File: src/rtl/alu_op_sequencer.sv
// alu_op_sequencer
//   Sequences one command through an external combinational 16-bit ALU.
//   A command is accepted over req_valid/req_ready, its function code is
//   decoded into the ALU control lines, and the ALU is run once (16-bit op)
//   or twice, low half then high half with the carry chained (32-bit op).
//   The assembled result and flags are returned over rsp_valid/rsp_ready.
//
// Ports
//   clk, rst                    clock, synchronous active-high reset
//   req_valid/req_ready         command handshake
//   req_func, req_wide          function code, 32-bit select
//   req_a, req_b                32-bit operands
//   alu_a, alu_b                registered operand halves to the ALU
//   alu_cin/ainvert/bnegate/op  registered ALU controls
//   alu_result/cout/overflow    ALU outputs, sampled on the last settle cycle
//   rsp_valid/rsp_ready         response handshake
//   rsp_result, rsp_zero        32-bit result, result==0
//   rsp_cout, rsp_overflow      flags of the final pass
//   rsp_err                     illegal function code
module alu_op_sequencer #(
  parameter int unsigned SETTLE_CYCLES = 1
) (
  input  logic        clk,
  input  logic        rst,
  input  logic        req_valid,
  output logic        req_ready,
  input  logic [3:0]  req_func,
  input  logic        req_wide,
  input  logic [31:0] req_a,
  input  logic [31:0] req_b,
  output logic [15:0] alu_a,
  output logic [15:0] alu_b,
  output logic        alu_cin,
  output logic        alu_ainvert,
  output logic        alu_bnegate,
  output logic [2:0]  alu_op,
  input  logic [15:0] alu_result,
  input  logic        alu_cout,
  input  logic        alu_overflow,
  output logic        rsp_valid,
  input  logic        rsp_ready,
  output logic [31:0] rsp_result,
  output logic        rsp_zero,
  output logic        rsp_cout,
  output logic        rsp_overflow,
  output logic        rsp_err
);

  typedef enum logic [1:0] {S_IDLE, S_LO, S_HI, S_RESP} state_e;

  localparam logic [2:0] OP_AND = 3'b000;
  localparam logic [2:0] OP_OR  = 3'b001;
  localparam logic [2:0] OP_ADD = 3'b010;
  localparam logic [2:0] OP_SLT = 3'b011;

  localparam logic [3:0] F_AND = 4'b0000;
  localparam logic [3:0] F_OR  = 4'b0001;
  localparam logic [3:0] F_ADD = 4'b0010;
  localparam logic [3:0] F_SUB = 4'b0110;
  localparam logic [3:0] F_SLT = 4'b0111;
  localparam logic [3:0] F_NOR = 4'b1100;

  // Counter counts down to zero; zero marks the last cycle of a pass.
  localparam logic [3:0] CNT_RELOAD = 4'(SETTLE_CYCLES - 1);

  // arith: the high pass takes its carry-in from the low pass carry-out.
  typedef struct packed {
    logic       legal;
    logic       ainvert;
    logic       bnegate;
    logic [2:0] op;
    logic       cin_lo;
    logic       arith;
  } ctrl_t;

  function automatic ctrl_t decode(input logic [3:0] func);
    ctrl_t c;
    c = '0;
    // Field order: legal, ainvert, bnegate, op, cin_lo, arith
    unique case (func)
      F_AND:   c = '{1'b1, 1'b0, 1'b0, OP_AND, 1'b0, 1'b0};
      F_OR:    c = '{1'b1, 1'b0, 1'b0, OP_OR,  1'b0, 1'b0};
      F_ADD:   c = '{1'b1, 1'b0, 1'b0, OP_ADD, 1'b0, 1'b1};
      F_SUB:   c = '{1'b1, 1'b0, 1'b1, OP_ADD, 1'b1, 1'b1};
      F_SLT:   c = '{1'b1, 1'b0, 1'b1, OP_SLT, 1'b1, 1'b1};
      F_NOR:   c = '{1'b1, 1'b1, 1'b1, OP_AND, 1'b0, 1'b0};
      default: c = '0;
    endcase
    return c;
  endfunction

  state_e      state_q, state_d;
  logic [3:0]  cnt_q, cnt_d;
  logic [3:0]  func_q;
  logic        wide_q;
  logic [31:0] a_q, b_q;
  logic [15:0] lo_result_q, lo_result_d;
  logic [15:0] alu_a_q, alu_a_d, alu_b_q, alu_b_d;
  logic        alu_cin_q, alu_cin_d, alu_ainv_q, alu_ainv_d, alu_bneg_q, alu_bneg_d;
  logic [2:0]  alu_op_q, alu_op_d;
  logic [31:0] rsp_result_q, rsp_result_d;
  logic        rsp_zero_q, rsp_zero_d, rsp_cout_q, rsp_cout_d;
  logic        rsp_ovf_q, rsp_ovf_d, rsp_err_q, rsp_err_d;

  logic        accept, pass_done, src_wide;
  logic [3:0]  src_func;
  logic [31:0] src_a, src_b, wide_result;
  ctrl_t       ctrl;

  // In IDLE the LO-pass drive is built straight from the request so the ALU
  // inputs are already valid in the first cycle after the accept edge.
  assign src_func    = (state_q == S_IDLE) ? req_func : func_q;
  assign src_wide    = (state_q == S_IDLE) ? req_wide : wide_q;
  assign src_a       = (state_q == S_IDLE) ? req_a    : a_q;
  assign src_b       = (state_q == S_IDLE) ? req_b    : b_q;
  assign ctrl        = decode(src_func);
  assign accept      = req_valid && (state_q == S_IDLE);
  assign pass_done   = (cnt_q == 4'd0);
  assign wide_result = (func_q == F_SLT) ? {31'h0, alu_result[0]} : {alu_result, lo_result_q};

  always_comb begin
    // NOTE: every signal written here gets a default first so no path leaves
    // it unassigned, which would otherwise infer a latch.
    state_d      = state_q;
    cnt_d        = cnt_q;
    lo_result_d  = lo_result_q;
    rsp_result_d = rsp_result_q;
    rsp_zero_d   = rsp_zero_q;
    rsp_cout_d   = rsp_cout_q;
    rsp_ovf_d    = rsp_ovf_q;
    rsp_err_d    = rsp_err_q;

    unique case (state_q)
      S_IDLE: begin
        if (accept) begin
          if (ctrl.legal) begin
            state_d = S_LO;
            cnt_d   = CNT_RELOAD;
          end else begin
            // Illegal code skips the ALU entirely; every flag is cleared.
            state_d      = S_RESP;
            rsp_result_d = '0;
            rsp_zero_d   = 1'b0;
            rsp_cout_d   = 1'b0;
            rsp_ovf_d    = 1'b0;
            rsp_err_d    = 1'b1;
          end
        end
      end
      S_LO: begin
        if (!pass_done) begin
          cnt_d = cnt_q - 4'd1;
        end else if (wide_q) begin
          state_d     = S_HI;
          cnt_d       = CNT_RELOAD;
          lo_result_d = alu_result;
        end else begin
          state_d      = S_RESP;
          rsp_result_d = {16'h0, alu_result};
          rsp_zero_d   = (alu_result == 16'h0);
          rsp_cout_d   = alu_cout;
          rsp_ovf_d    = alu_overflow;
          rsp_err_d    = 1'b0;
        end
      end
      S_HI: begin
        if (!pass_done) begin
          cnt_d = cnt_q - 4'd1;
        end else begin
          state_d      = S_RESP;
          rsp_result_d = wide_result;
          rsp_zero_d   = (wide_result == 32'h0);
          rsp_cout_d   = alu_cout;
          rsp_ovf_d    = alu_overflow;
          rsp_err_d    = 1'b0;
        end
      end
      S_RESP: begin
        if (rsp_ready) state_d = S_IDLE;
      end
      default: state_d = S_IDLE;
    endcase
  end

  // ALU drive is registered, so it is computed from the state being entered.
  always_comb begin
    alu_a_d    = '0;
    alu_b_d    = '0;
    alu_cin_d  = 1'b0;
    alu_ainv_d = 1'b0;
    alu_bneg_d = 1'b0;
    alu_op_d   = OP_AND;
    unique case (state_d)
      S_LO: begin
        alu_a_d    = src_a[15:0];
        alu_b_d    = src_b[15:0];
        alu_ainv_d = ctrl.ainvert;
        alu_bneg_d = ctrl.bnegate;
        // Wide SLT only needs the borrow from the low half, so subtract there.
        alu_op_d   = (ctrl.op == OP_SLT && src_wide) ? OP_ADD : ctrl.op;
        alu_cin_d  = ctrl.cin_lo;
      end
      S_HI: begin
        alu_a_d    = a_q[31:16];
        alu_b_d    = b_q[31:16];
        alu_ainv_d = ctrl.ainvert;
        alu_bneg_d = ctrl.bnegate;
        alu_op_d   = ctrl.op;
        if (!ctrl.arith)            alu_cin_d = ctrl.cin_lo;
        else if (state_q == S_LO)   alu_cin_d = alu_cout;
        else                        alu_cin_d = alu_cin_q;
      end
      default: ;
    endcase
  end

  always_ff @(posedge clk) begin
    // NOTE: sequential state uses non-blocking assignments so every register
    // samples pre-edge values regardless of statement order.
    if (rst) begin
      state_q      <= S_IDLE;
      cnt_q        <= '0;
      func_q       <= '0;
      wide_q       <= 1'b0;
      a_q          <= '0;
      b_q          <= '0;
      lo_result_q  <= '0;
      alu_a_q      <= '0;
      alu_b_q      <= '0;
      alu_cin_q    <= 1'b0;
      alu_ainv_q   <= 1'b0;
      alu_bneg_q   <= 1'b0;
      alu_op_q     <= '0;
      rsp_result_q <= '0;
      rsp_zero_q   <= 1'b0;
      rsp_cout_q   <= 1'b0;
      rsp_ovf_q    <= 1'b0;
      rsp_err_q    <= 1'b0;
    end else begin
      state_q      <= state_d;
      cnt_q        <= cnt_d;
      lo_result_q  <= lo_result_d;
      alu_a_q      <= alu_a_d;
      alu_b_q      <= alu_b_d;
      alu_cin_q    <= alu_cin_d;
      alu_ainv_q   <= alu_ainv_d;
      alu_bneg_q   <= alu_bneg_d;
      alu_op_q     <= alu_op_d;
      rsp_result_q <= rsp_result_d;
      rsp_zero_q   <= rsp_zero_d;
      rsp_cout_q   <= rsp_cout_d;
      rsp_ovf_q    <= rsp_ovf_d;
      rsp_err_q    <= rsp_err_d;
      if (accept) begin
        func_q <= req_func;
        wide_q <= req_wide;
        a_q    <= req_a;
        b_q    <= req_b;
      end
    end
  end

  assign req_ready    = (state_q == S_IDLE);
  assign rsp_valid    = (state_q == S_RESP);
  assign alu_a        = alu_a_q;
  assign alu_b        = alu_b_q;
  assign alu_cin      = alu_cin_q;
  assign alu_ainvert  = alu_ainv_q;
  assign alu_bnegate  = alu_bneg_q;
  assign alu_op       = alu_op_q;
  assign rsp_result   = rsp_result_q;
  assign rsp_zero     = rsp_zero_q;
  assign rsp_cout     = rsp_cout_q;
  assign rsp_overflow = rsp_ovf_q;
  assign rsp_err      = rsp_err_q;

endmodule
File: config.mk
export PLATFORM = asap7
export DESIGN_NAME = alu_op_sequencer
export DESIGN_NICKNAME = d
export VERILOG_FILES = /design/src/rtl/alu_op_sequencer.sv
export SDC_FILE = /design/constraint.sdc
export NUM_CORES = 1
export LEC_CHECK = 0
export ABC_AREA = 1
export BUFFER_PORTS_ARGS = -buffer_cell BUFx2_ASAP7_75t_R
export CORE_MARGIN = 1
export CORE_UTILIZATION = 40
export CORNER = TC
export DETAILED_ROUTE_END_ITERATION = 16
export GPL_ROUTABILITY_DRIVEN = 0
export PLACE_DENSITY = 0.73
export SLEW_MARGIN = 20
export SYNTH_ARGS = -nofsm -noshare
export SYNTH_HDL_FRONTEND = slang
export SYNTH_SLANG_ARGS = --single-unit
File: constraint.sdc
# times in ps, capacitances in fF
create_clock -name clk -period 480 [get_ports clk]
set_input_delay 24 -clock clk [delete_from_list [all_inputs] [get_ports clk]]
set_output_delay 24 -clock clk [all_outputs]
set_load 5 [all_outputs]
==> impl_metrics.yaml, run 1 <==
floorplanning:
  placementRows: 63
  die_h_um: 19.2
  dieArea_sq_um: 367
  die_w_um: 19.2
  ios: 167
  core_area_sq_um: 291
  start_util_pct: 40.4
route:
  num_vias: 9498
  routed_wl_mm: 2.71
  drc: 0
  via_per_inst: 6.45
  firstDrtPassIters: 4
  postRouteAntennaNets: 0
  route.m3.wl_mm: 1.35
  drt-initial-drc-count: 240
  wl_m4_um: 260
  drt-m2-wl_um: 993
  highest_layer: "M5"
  wl_per_cell_um: 1.84
placed_design:
  hpwl_mm: 1.71
  port_buffers: 165
  place_area_sq_um: 129
  pre_cts_slack_ps: 37.4
yosys:
  postSynthCellCount: 961
  syn_avg_cell_area_sq_um: 0.122
  synth_area_sq_um: 118
  synth_ff_type: "DFFHQNx1"
  syn_nets: 1052
  post-synth-top-count-cell: "INVx1"
  synth_common_cells: "176 x INVx1, 164 x DFFHQNx1, 149 x OA21x2"
  synth_top_cell_by_area: "DFFHQNx1"
  seq_area_frac_synth_pct: 40.6
  synth_seq_cells: 164
  synthTopCellsByArea: "DFFHQNx1 41%, OA21x2 13%, INVx1 6.5%"
  postSynth.asyncResetShare_pct: 0
  ys_warn_count: 1
  netlist.area_leader.share_pct: 40.6
  yosysUniqueCellTypes: 29
cells_and_area:
  drive_gt1_share_pct: 47.9
  area_delta_synth_final_pct: 31.2
  fin_nets: 1424
  finalInstanceArea_sq_um: 154
  fillCellCount: 1453
  final_util_pct: 53.0
  diodes: 0
sta:
  clock.fmax_mhz: 2220
  maxSlewViolCount: 0
  hold_violations: 0
  finalSetupTns_ps: 0
  grt_setup_unrepaired: "false"
  tightest_slew_ps: 207
  skew_ps: 7.46
  setup_viol: 0
  post-route-period-util_pct: 93.8
  slew_headroom_pct: 35.3
  worst_slack_ps: 29.9
  period_needed_ps: 450
critical_path:
  reg2reg_depth: 11
  critPathLaunchType: "flip-flop"
  cp-end-kind: "flip-flop"
  crit_required_ps: 550
  worst_ep_arrival_time_ps: 520
  cp_max_fo: 35
  path_class: "reg -> reg"
global_route:
  grt_pass1_vias: 9505
  grt_use_total_pct: 9.11
  grt_overflow: 0
  grt_start_max_net_pins: 73
  grt_pass1_wl_mm: 4.36
clocking:
  cts-root-buf: "BUFx4"
  cts_tree: "built"
  clock-sinks: 164
  cts_buffers: 17
  clk_latency_ps: 87
  cts_buffer_depth: 2
  ctsResizeCount: 0
  clk_pin_slew_ps: 17
  cts-htree-levels: 4
power:
  p_leak_nw: 137
  powerDensity_nw_per_um2: 15700
  vdd_ir_drop_max_mv: 7.65
hold_path:
  whs_path_depth: 4
  worstHoldPathType: "in -> reg"
flow_run:
  drv_cap: 0
run_status:
  status: "complete, no violations"
routing by layer:
metal,vias to the layer above,track usage [%]
M2,4964,19.7
M7,-,0
M3,549,19.1
M6,0,0
M4,109,2.72
M5,0,2.70
M1,3876,-
cell usage in the layout (no fill, tap or decap):
| cell type | n |
|---|---|
| BUFx2 | 406 |
| INVx1 | 174 |
| DFFHQNx1 | 162 |
| OA21x2 | 149 |
| AO21x1 | 72 |
| NOR2x1 | 66 |
| AOI21x1 | 51 |
| NAND2x1 | 40 |
| AND3x1 | 38 |
| AOI22x1 | 34 |
| OR3x1 | 30 |
| OA211x2 | 18 |
| BUFx10 | 17 |
| BUFx3 | 15 |
| NAND3x1 | 12 |
| OAI21x1 | 9 |
| AND2x2 | 8 |
| NOR3x1 | 6 |
| CKINVDCx8 | 4 |
| BUFx6f | 4 |
| INVx2 | 3 |
| OA22x2 | 3 |
| OR4x1 | 3 |
| CKINVDCx5p33 | 3 |
| INVx3 | 2 |
| NOR2x2 | 2 |
| AND4x1 | 2 |
| DFFHQNx2 | 2 |
| NAND2x2 | 1 |
| XOR2x2 | 1 |
| AO221x1 | 1 |
| TIELOx1 | 1 |
| BUFx4 | 1 |
| INVx5 | 1 |
| BUFx24 | 1 |
| INVx8 | 1 |
| INVx6 | 1 |
| CKINVDCx6p67 | 1 |
| CKINVDCx10 | 1 |
what timing repair did:
item                                    CTS  global route
hold buffers                            240             1
setup buffers                             0             0
hold endpoints to repair                145             1
endpoints found under the setup margin    0             0
critical path: stages, from the launching register on:
cell and delay (ps):
DFFHQNx2 109, NAND2x2 40, INVx3 17, AOI21x1 25
NAND2x1 20, NOR2x1 32, NOR3x1 37, NOR2x1 25
NOR2x2 15, BUFx3 43, AO21x1 40, AOI21x1 14
power breakdown:
part           switching [W]  internal [W]  total (W)
sequential         0.0000680      0.000611   0.000679
combinational       0.000824      0.000522    0.00135
clock               0.000194      0.000198   0.000391
total                0.00109       0.00133    0.00242
state kept, by name, summed over array words and instances, names as in the netlist, 2 cells and up:
signal and flops:
cnt_q 4, state_q 2, func_q 4, alu_b 16, alu_a 16, alu_op 2, rsp_result 32, b_q 32
lo_result_q 16, a_q 32
per-stage QoR:
stage / total power [W] / hold slack [ps] / cells
floorplan: 0.00183 / 30.6 / 961
global placement: 0.00195 / 50.1 / 1199
detailed placement: 0.00196 / 50.1 / 1199
CTS: 0.00242 / 1.11 / 1471
global route: 0.00250 / 0.721 / 1472
finish: 0.00242 / 4.28 / 1472
final cells by class:
class                           instances  area [sq um]  area share [%]
Multi-Input combinational cell        546          56.1            36.3
Timing Repair Buffer                  425          31.5            20.4
Clock buffer                           19          4.01            2.60
Tap cell                              126          3.67            2.38
Sequential cell                       164          47.9            31.0
Clock inverter                         13          3.38            2.19
Tie cell                                1        0.0437          0.0283
Inverter                              178          7.86            5.09
cell families after synthesis:
logic type,count (synthesis),synth area share (%)
other,1,0.0372
DFF,164,40.6
xor gates and xnor gates,1,0.136
AOI/OAI and AO/OA,337,30.7
buffers and inverters,250,11.7
and+or+nand+nor,208,16.8
path summary, 6_finish.rpt:
check	endpoint	startpoint	slack, ps
worst min-delay path	func_q[2]$_SDFFE_PP0P_	req_func[2]	4
worst min register to register	rsp_result[19]$_SDFFE_PP0P_	rsp_result[19]$_SDFFE_PP0P_	53
worst max-delay path	rsp_result[7]$_SDFFE_PP0P_	state_q[0]$_SDFF_PP0_	30
worst max register to register	rsp_result[7]$_SDFFE_PP0P_	state_q[0]$_SDFF_PP0_	30
Note: power is estimated with default switching activity, not from simulation.
==> run 2, diff against run 1 <==
--- a/config.mk
+++ b/config.mk
@@ -7,6 +7,7 @@
 export LEC_CHECK = 0
 export ABC_AREA = 1
 export BUFFER_PORTS_ARGS = -buffer_cell BUFx2_ASAP7_75t_R
+export CORE_ASPECT_RATIO = 1.4
 export CORE_MARGIN = 1
 export CORE_UTILIZATION = 40
 export CORNER = TC
==> run 2 against run 1 <==
Net effect:
- die area is 0.27% higher
- routed wire length is 4.7% higher
- total power is 1.5% lower
- utilization is 0.17 points higher
- sequential share of layout area is 0.23 points higher
- non-clock buffer count is 1 higher
- final cell count is 1.6% higher
- largest cell class unchanged
- largest power group unchanged
==> impl_metrics.yaml, run 2 (synthesis results as in run 1) <==
run_status:
  status: "complete, no violations"
clocking:
  clk_latency_ps: 88
  cts-root-buf: "BUFx4"
  cts_buffer_depth: 2
  cts_buffers: 17
  cts_tree: "built"
  cts_setup_buffers: 0
  clock-sinks: 164
  cts-htree-levels: 4
  clk_pin_slew_ps: 19
power:
  power_w: 0.00238
  internal-power_w: 0.00132
  pwr-share-clk_pct: 14.5
  p_switching_w: 0.00106
  combPwrFrac_pct: 57.2
  pwr-share-seq_pct: 28.3
  p_leak_nw: 136
  switching_share_pct: 44.7
  vdd_ir_drop_max_mv: 6.78
  powerDensity_nw_per_um2: 15500
sta:
  grt_setup_unrepaired: "false"
  period_needed_ps: 443
  setup_viol: 0
  worst_slack_ps: 36.6
  finalSetupTns_ps: 0
  hold_violations: 0
  post-route-period-util_pct: 92.4
  skew_ps: 6.50
  slew_headroom_pct: 34.8
  clock.fmax_mhz: 2260
  tightest_slew_ps: 209
  maxSlewViolCount: 0
critical_path:
  cp-end-kind: "flip-flop"
  endpoint: "alu_b[3]$_SDFF_PP0_"
  worst_ep_arrival_time_ps: 514
  critPathLaunchType: "flip-flop"
  path_class: "reg -> reg"
  cp_max_fo: 32
  reg2reg_depth: 10
  crit_required_ps: 551
  startpoint: "state_q[0]$_SDFF_PP0_"
  regToRegStartpoint: "state_q[0]$_SDFF_PP0_"
  r2r_slack_ps: 37
  rr_endpoint: "alu_b[3]$_SDFF_PP0_"
floorplanning:
  ios: 167
  start_util_pct: 40.8
  core_area_sq_um: 288
  placementRows: 74
  dieArea_sq_um: 368
  die_h_um: 22.3
  die_w_um: 16.5
global_route:
  grt_start_max_net_pins: 73
  grt_use_total_pct: 9.54
  grt_pass1_wl_mm: 4.55
  grt_overflow: 0
  grt_pass1_vias: 9385
cells_and_area:
  fin_nets: 1425
  finalInstanceArea_sq_um: 153
  area_delta_synth_final_pct: 30.2
  final_cell_mix: "411 x BUFx2, 174 x INVx1, 162 x DFFHQNx1"
  drive_gt1_share_pct: 48.0
  final_util_pct: 53.2
  diodes: 0
  fillCellCount: 1384
  layout_commonest_cell: "BUFx2"
placed_design:
  port_buffers: 165
  place_area_sq_um: 130
  hpwl_mm: 1.84
  pre_cts_slack_ps: 40.8
route:
  drc: 0
  via_per_inst: 6.41
  firstDrtPassIters: 4
  postRouteAntennaNets: 0
  wl_per_cell_um: 1.90
  num_vias: 9588
  routed_wl_mm: 2.84
  drt-initial-drc-count: 217
flow_run:
  drv_cap: 0
hold_path:
  worstHoldPathType: "in -> reg"
==> run 2: cell type report <==
class	count	area [sq um]	area share (%)
Tie cell	1	0.0437	0.0285
Inverter	178	7.86	5.13
Clock inverter	8	1.25	0.818
Timing Repair Buffer	426	31.7	20.7
Tap cell	148	4.32	2.82
Clock buffer	24	4.10	2.67
Sequential cell	164	47.9	31.2
Multi-Input combinational cell	546	56.1	36.6
==> run 2: worst max-delay path, cell delays in order, from the launching register on <==
cell and delay (ps):
DFFHQNx2 97, INVx1 28, NOR2x1 35, INVx1 31
OA21x2 33, NAND2x1 29, INVx1 26, NOR2x1 45
BUFx6f 52, AOI22x1 20, NOR2x1 14
==> run 2: stage by stage <==
stage / cells / hold slack (ps)
after floorplan: 961 / 30.6
after global placement: 1221 / 49.8
after detailed placement: 1221 / 49.9
after global routing: 1495 / 1.02
final: 1495 / 7.39
after CTS: 1495 / 2.72
==> run 2: how the worst min path moves through the flow <==
stage	start	end	slack [ps]	cells past startpoint
global placement	alu_overflow	rsp_overflow$_SDFFE_PP0P_	50	3
CTS	alu_result[9]	lo_result_q[9]$_SDFFE_PP0P_	3	4
global route	alu_result[9]	lo_result_q[9]$_SDFFE_PP0P_	1	4
floorplan	req_func[3]	func_q[3]$_SDFFE_PP0P_	31	2
detailed placement	alu_overflow	rsp_overflow$_SDFFE_PP0P_	50	3
finish	req_b[12]	alu_b[12]$_SDFF_PP0_	7	6
==> run 2: per-layer routing <==
metal  vias to the layer above  wire length, um  global-route usage [%]
M1                        3878                -                       -
M2                        5067              998                    19.5
M4                          95              255                    2.84
M3                         548             1480                    20.5
M7                           -                0                       0
M5                           0              105                    3.34
M6                           0                0                       0
==> run 2: power by group through the flow <==
stage | Sequential (W) | Combinational [W] | Clock (W)
5_1_grt | 0.000679 | 0.00143 | 0.000361
3_3_place_gp | 0.000688 | 0.00128 | 0
3_5_place_dp | 0.000689 | 0.00128 | 0
4_1_cts | 0.000674 | 0.00136 | 0.000349
2_1_floorplan | 0.000670 | 0.00116 | 0
6_report | 0.000673 | 0.00136 | 0.000345
==> run 2: repair_timing <==
action / CTS / global route
gates resized for setup: 0 / 0
hold buffers: 242 / 0
endpoints found under the hold margin: 149 / 0
==> run 3, diff against run 2 <==
--- a/config.mk
+++ b/config.mk
@@ -11,6 +11,8 @@
 export CORE_MARGIN = 1
 export CORE_UTILIZATION = 40
 export CORNER = TC
+export CTS_BUF_LIST = BUFx16f_ASAP7_75t_R
+export CTS_CLUSTER_SIZE = 14
 export DETAILED_ROUTE_END_ITERATION = 16
 export GPL_ROUTABILITY_DRIVEN = 0
 export PLACE_DENSITY = 0.73
==> run 3 against run 2 <==
Net effect:
- fmax is 0.33% higher
- sequential share of layout area is 1.9 points higher
- flip-flop and latch count stayed put
- clock power is 27% higher
- register-to-register slack hardly changed
- largest power group unchanged
==> impl_metrics.yaml, run 3 (synthesis results as in run 1) <==
run_status:
  status: "complete, no violations"
clocking:
  cts_buffer_depth: 2
  cts-root-buf: "BUFx16f"
  ctsResizeCount: 0
  cts-htree-levels: 4
  clock-sinks: 164
  cts_tree: "built"
  cts_buffers: 17
  cts_setup_buffers: 0
  ctsHoldBuffers: 96
  clk_latency_ps: 62
  clk_pin_slew_ps: 13
placed_design:
  port_buffers: 165
  hpwl_mm: 1.84
  dp_cells: 1221
critical_path:
  cp-end-kind: "flip-flop"
  critPathLaunchType: "flip-flop"
  crit_required_ps: 525
  worst_ep_arrival_time_ps: 487
  worstPathCellList: "INVx1, NOR2x1, INVx1, OA21x2, NAND2x1, INVx1, NOR2x1, BUFx6f, AOI22x1, NOR2x1"
  path_delay_family: "buffers and inverters"
  cp_max_fo: 32
  cp_slowest_cell: "DFFHQNx2"
  path_class: "reg -> reg"
  critPathMaxStageDelay_ps: 96
  crit_buf_inv: 4
sta:
  maxSlewViolCount: 0
  clock.fmax_mhz: 2260
  setup_viol: 0
  hold_violations: 0
  grt_setup_unrepaired: "false"
  period_needed_ps: 442
  slew_headroom_pct: 34.4
  post-route-period-util_pct: 92.1
  tightest_slew_ps: 210
  finalSetupTns_ps: 0
  skew_ps: 8.22
floorplanning:
  dieArea_sq_um: 368
  die_h_um: 22.3
  core_area_sq_um: 288
  start_util_pct: 40.8
  die_w_um: 16.5
  ios: 167
  placementRows: 74
cells_and_area:
  fillCellCount: 1397
  layout_commonest_cell: "BUFx2"
  fin_cells: 1352
  diodes: 0
  seq_area_sq_um: 47.9
  area_delta_synth_final_pct: 22.8
  drive_gt1_share_pct: 41.4
  fin_nets: 1282
  final_cell_mix: "264 x BUFx2, 178 x INVx1, 162 x DFFHQNx1"
  multi_input_area_sq_um: 56.1
route:
  drt-m2-wl_um: 954
  wl_m4_um: 244
  via_per_inst: 6.51
  firstDrtPassIters: 4
  num_vias: 8799
  routed_wl_mm: 2.65
  drt-initial-drc-count: 202
  drc: 0
  postRouteAntennaNets: 0
  route.m3.wl_mm: 1.35
  wl_per_cell_um: 1.96
power:
  internal-power_w: 0.00135
  vdd_ir_drop_max_mv: 7.54
  switching_share_pct: 44.0
  p_switching_w: 0.00106
  pwr-share-seq_pct: 28.1
  pwr-share-clk_pct: 18.2
  p_leak_nw: 128
  powerDensity_nw_per_um2: 16700
  combPwrFrac_pct: 53.7
global_route:
  grt_pass1_vias: 8418
  grt_use_total_pct: 8.88
  grt_pass1_wl_mm: 4.19
  grt_start_max_net_pins: 73
  grt_overflow: 0
flow_run:
  drv_cap: 0
hold_path:
  worstHoldPathType: "in -> reg"
## run 3: final timing paths
check	from	endpoint	slack, ps	cells after the start
hold / removal	alu_result[4]	lo_result_q[4]$_SDFFE_PP0P_	4	2
setup / recovery	state_q[0]$_SDFF_PP0_	alu_b[3]$_SDFF_PP0_	38	10
hold reg to reg	rsp_result[11]$_SDFFE_PP0P_	rsp_result[11]$_SDFFE_PP0P_	52	1
setup reg to reg	state_q[0]$_SDFF_PP0_	alu_b[3]$_SDFF_PP0_	38	10
## run 3: final cells by class
cell class                      count  share of cell area (%)
Multi-Input combinational cell    546                    38.8
Sequential cell                   164                    33.1
Timing Repair Buffer              283                    14.8
Inverter                          178                    5.44
Clock buffer                       17                    3.77
Tap cell                          148                    2.99
Clock inverter                     15                    1.11
Tie cell                            1                  0.0303
## run 3: through the flow
step | hold WS (ps) | util (%) | power (W) | setup WS (ps) | instance area, sq um
final | 3.89 | 50.2 | 0.00241 | 38.1 | 145
after CTS | 0.00118 | 50.1 | 0.00242 | 37.1 | 144
after global placement | 49.8 | 45.2 | 0.00197 | 44.8 | 130
after global routing | 0.354 | 50.2 | 0.00250 | 19.3 | 145
after floorplan | 30.6 | - | 0.00183 | 110 | 118
after detailed placement | 49.9 | 45.2 | 0.00197 | 40.8 | 130
## run 3: worst register-to-register path, stage by stage (launching register included)
cell	delay [ps]
DFFHQNx2	96
INVx1	28
NOR2x1	36
INVx1	31
OA21x2	33
NAND2x1	29
INVx1	26
NOR2x1	45
BUFx6f	52
AOI22x1	33
NOR2x1	14
## run 3: metal layers
metal	share of wire, %	global-route usage (%)	up-vias
M2	36	18.8	4642
M3	51	18.4	477
M6	0	0	0
M4	9.2	2.94	88
M5	3.8	3.04	0
M7	0	0	-
M1	-	-	3592
## run 3: power by group through the flow
stage / Clock [W] / Sequential [W] / Combinational [W]
6_report: 0.000437 / 0.000676 / 0.00129
5_1_grt: 0.000455 / 0.000682 / 0.00136
3_5_place_dp: 0 / 0.000689 / 0.00128
3_3_place_gp: 0 / 0.000688 / 0.00128
2_1_floorplan: 0 / 0.000670 / 0.00116
4_1_cts: 0.000442 / 0.000677 / 0.00130
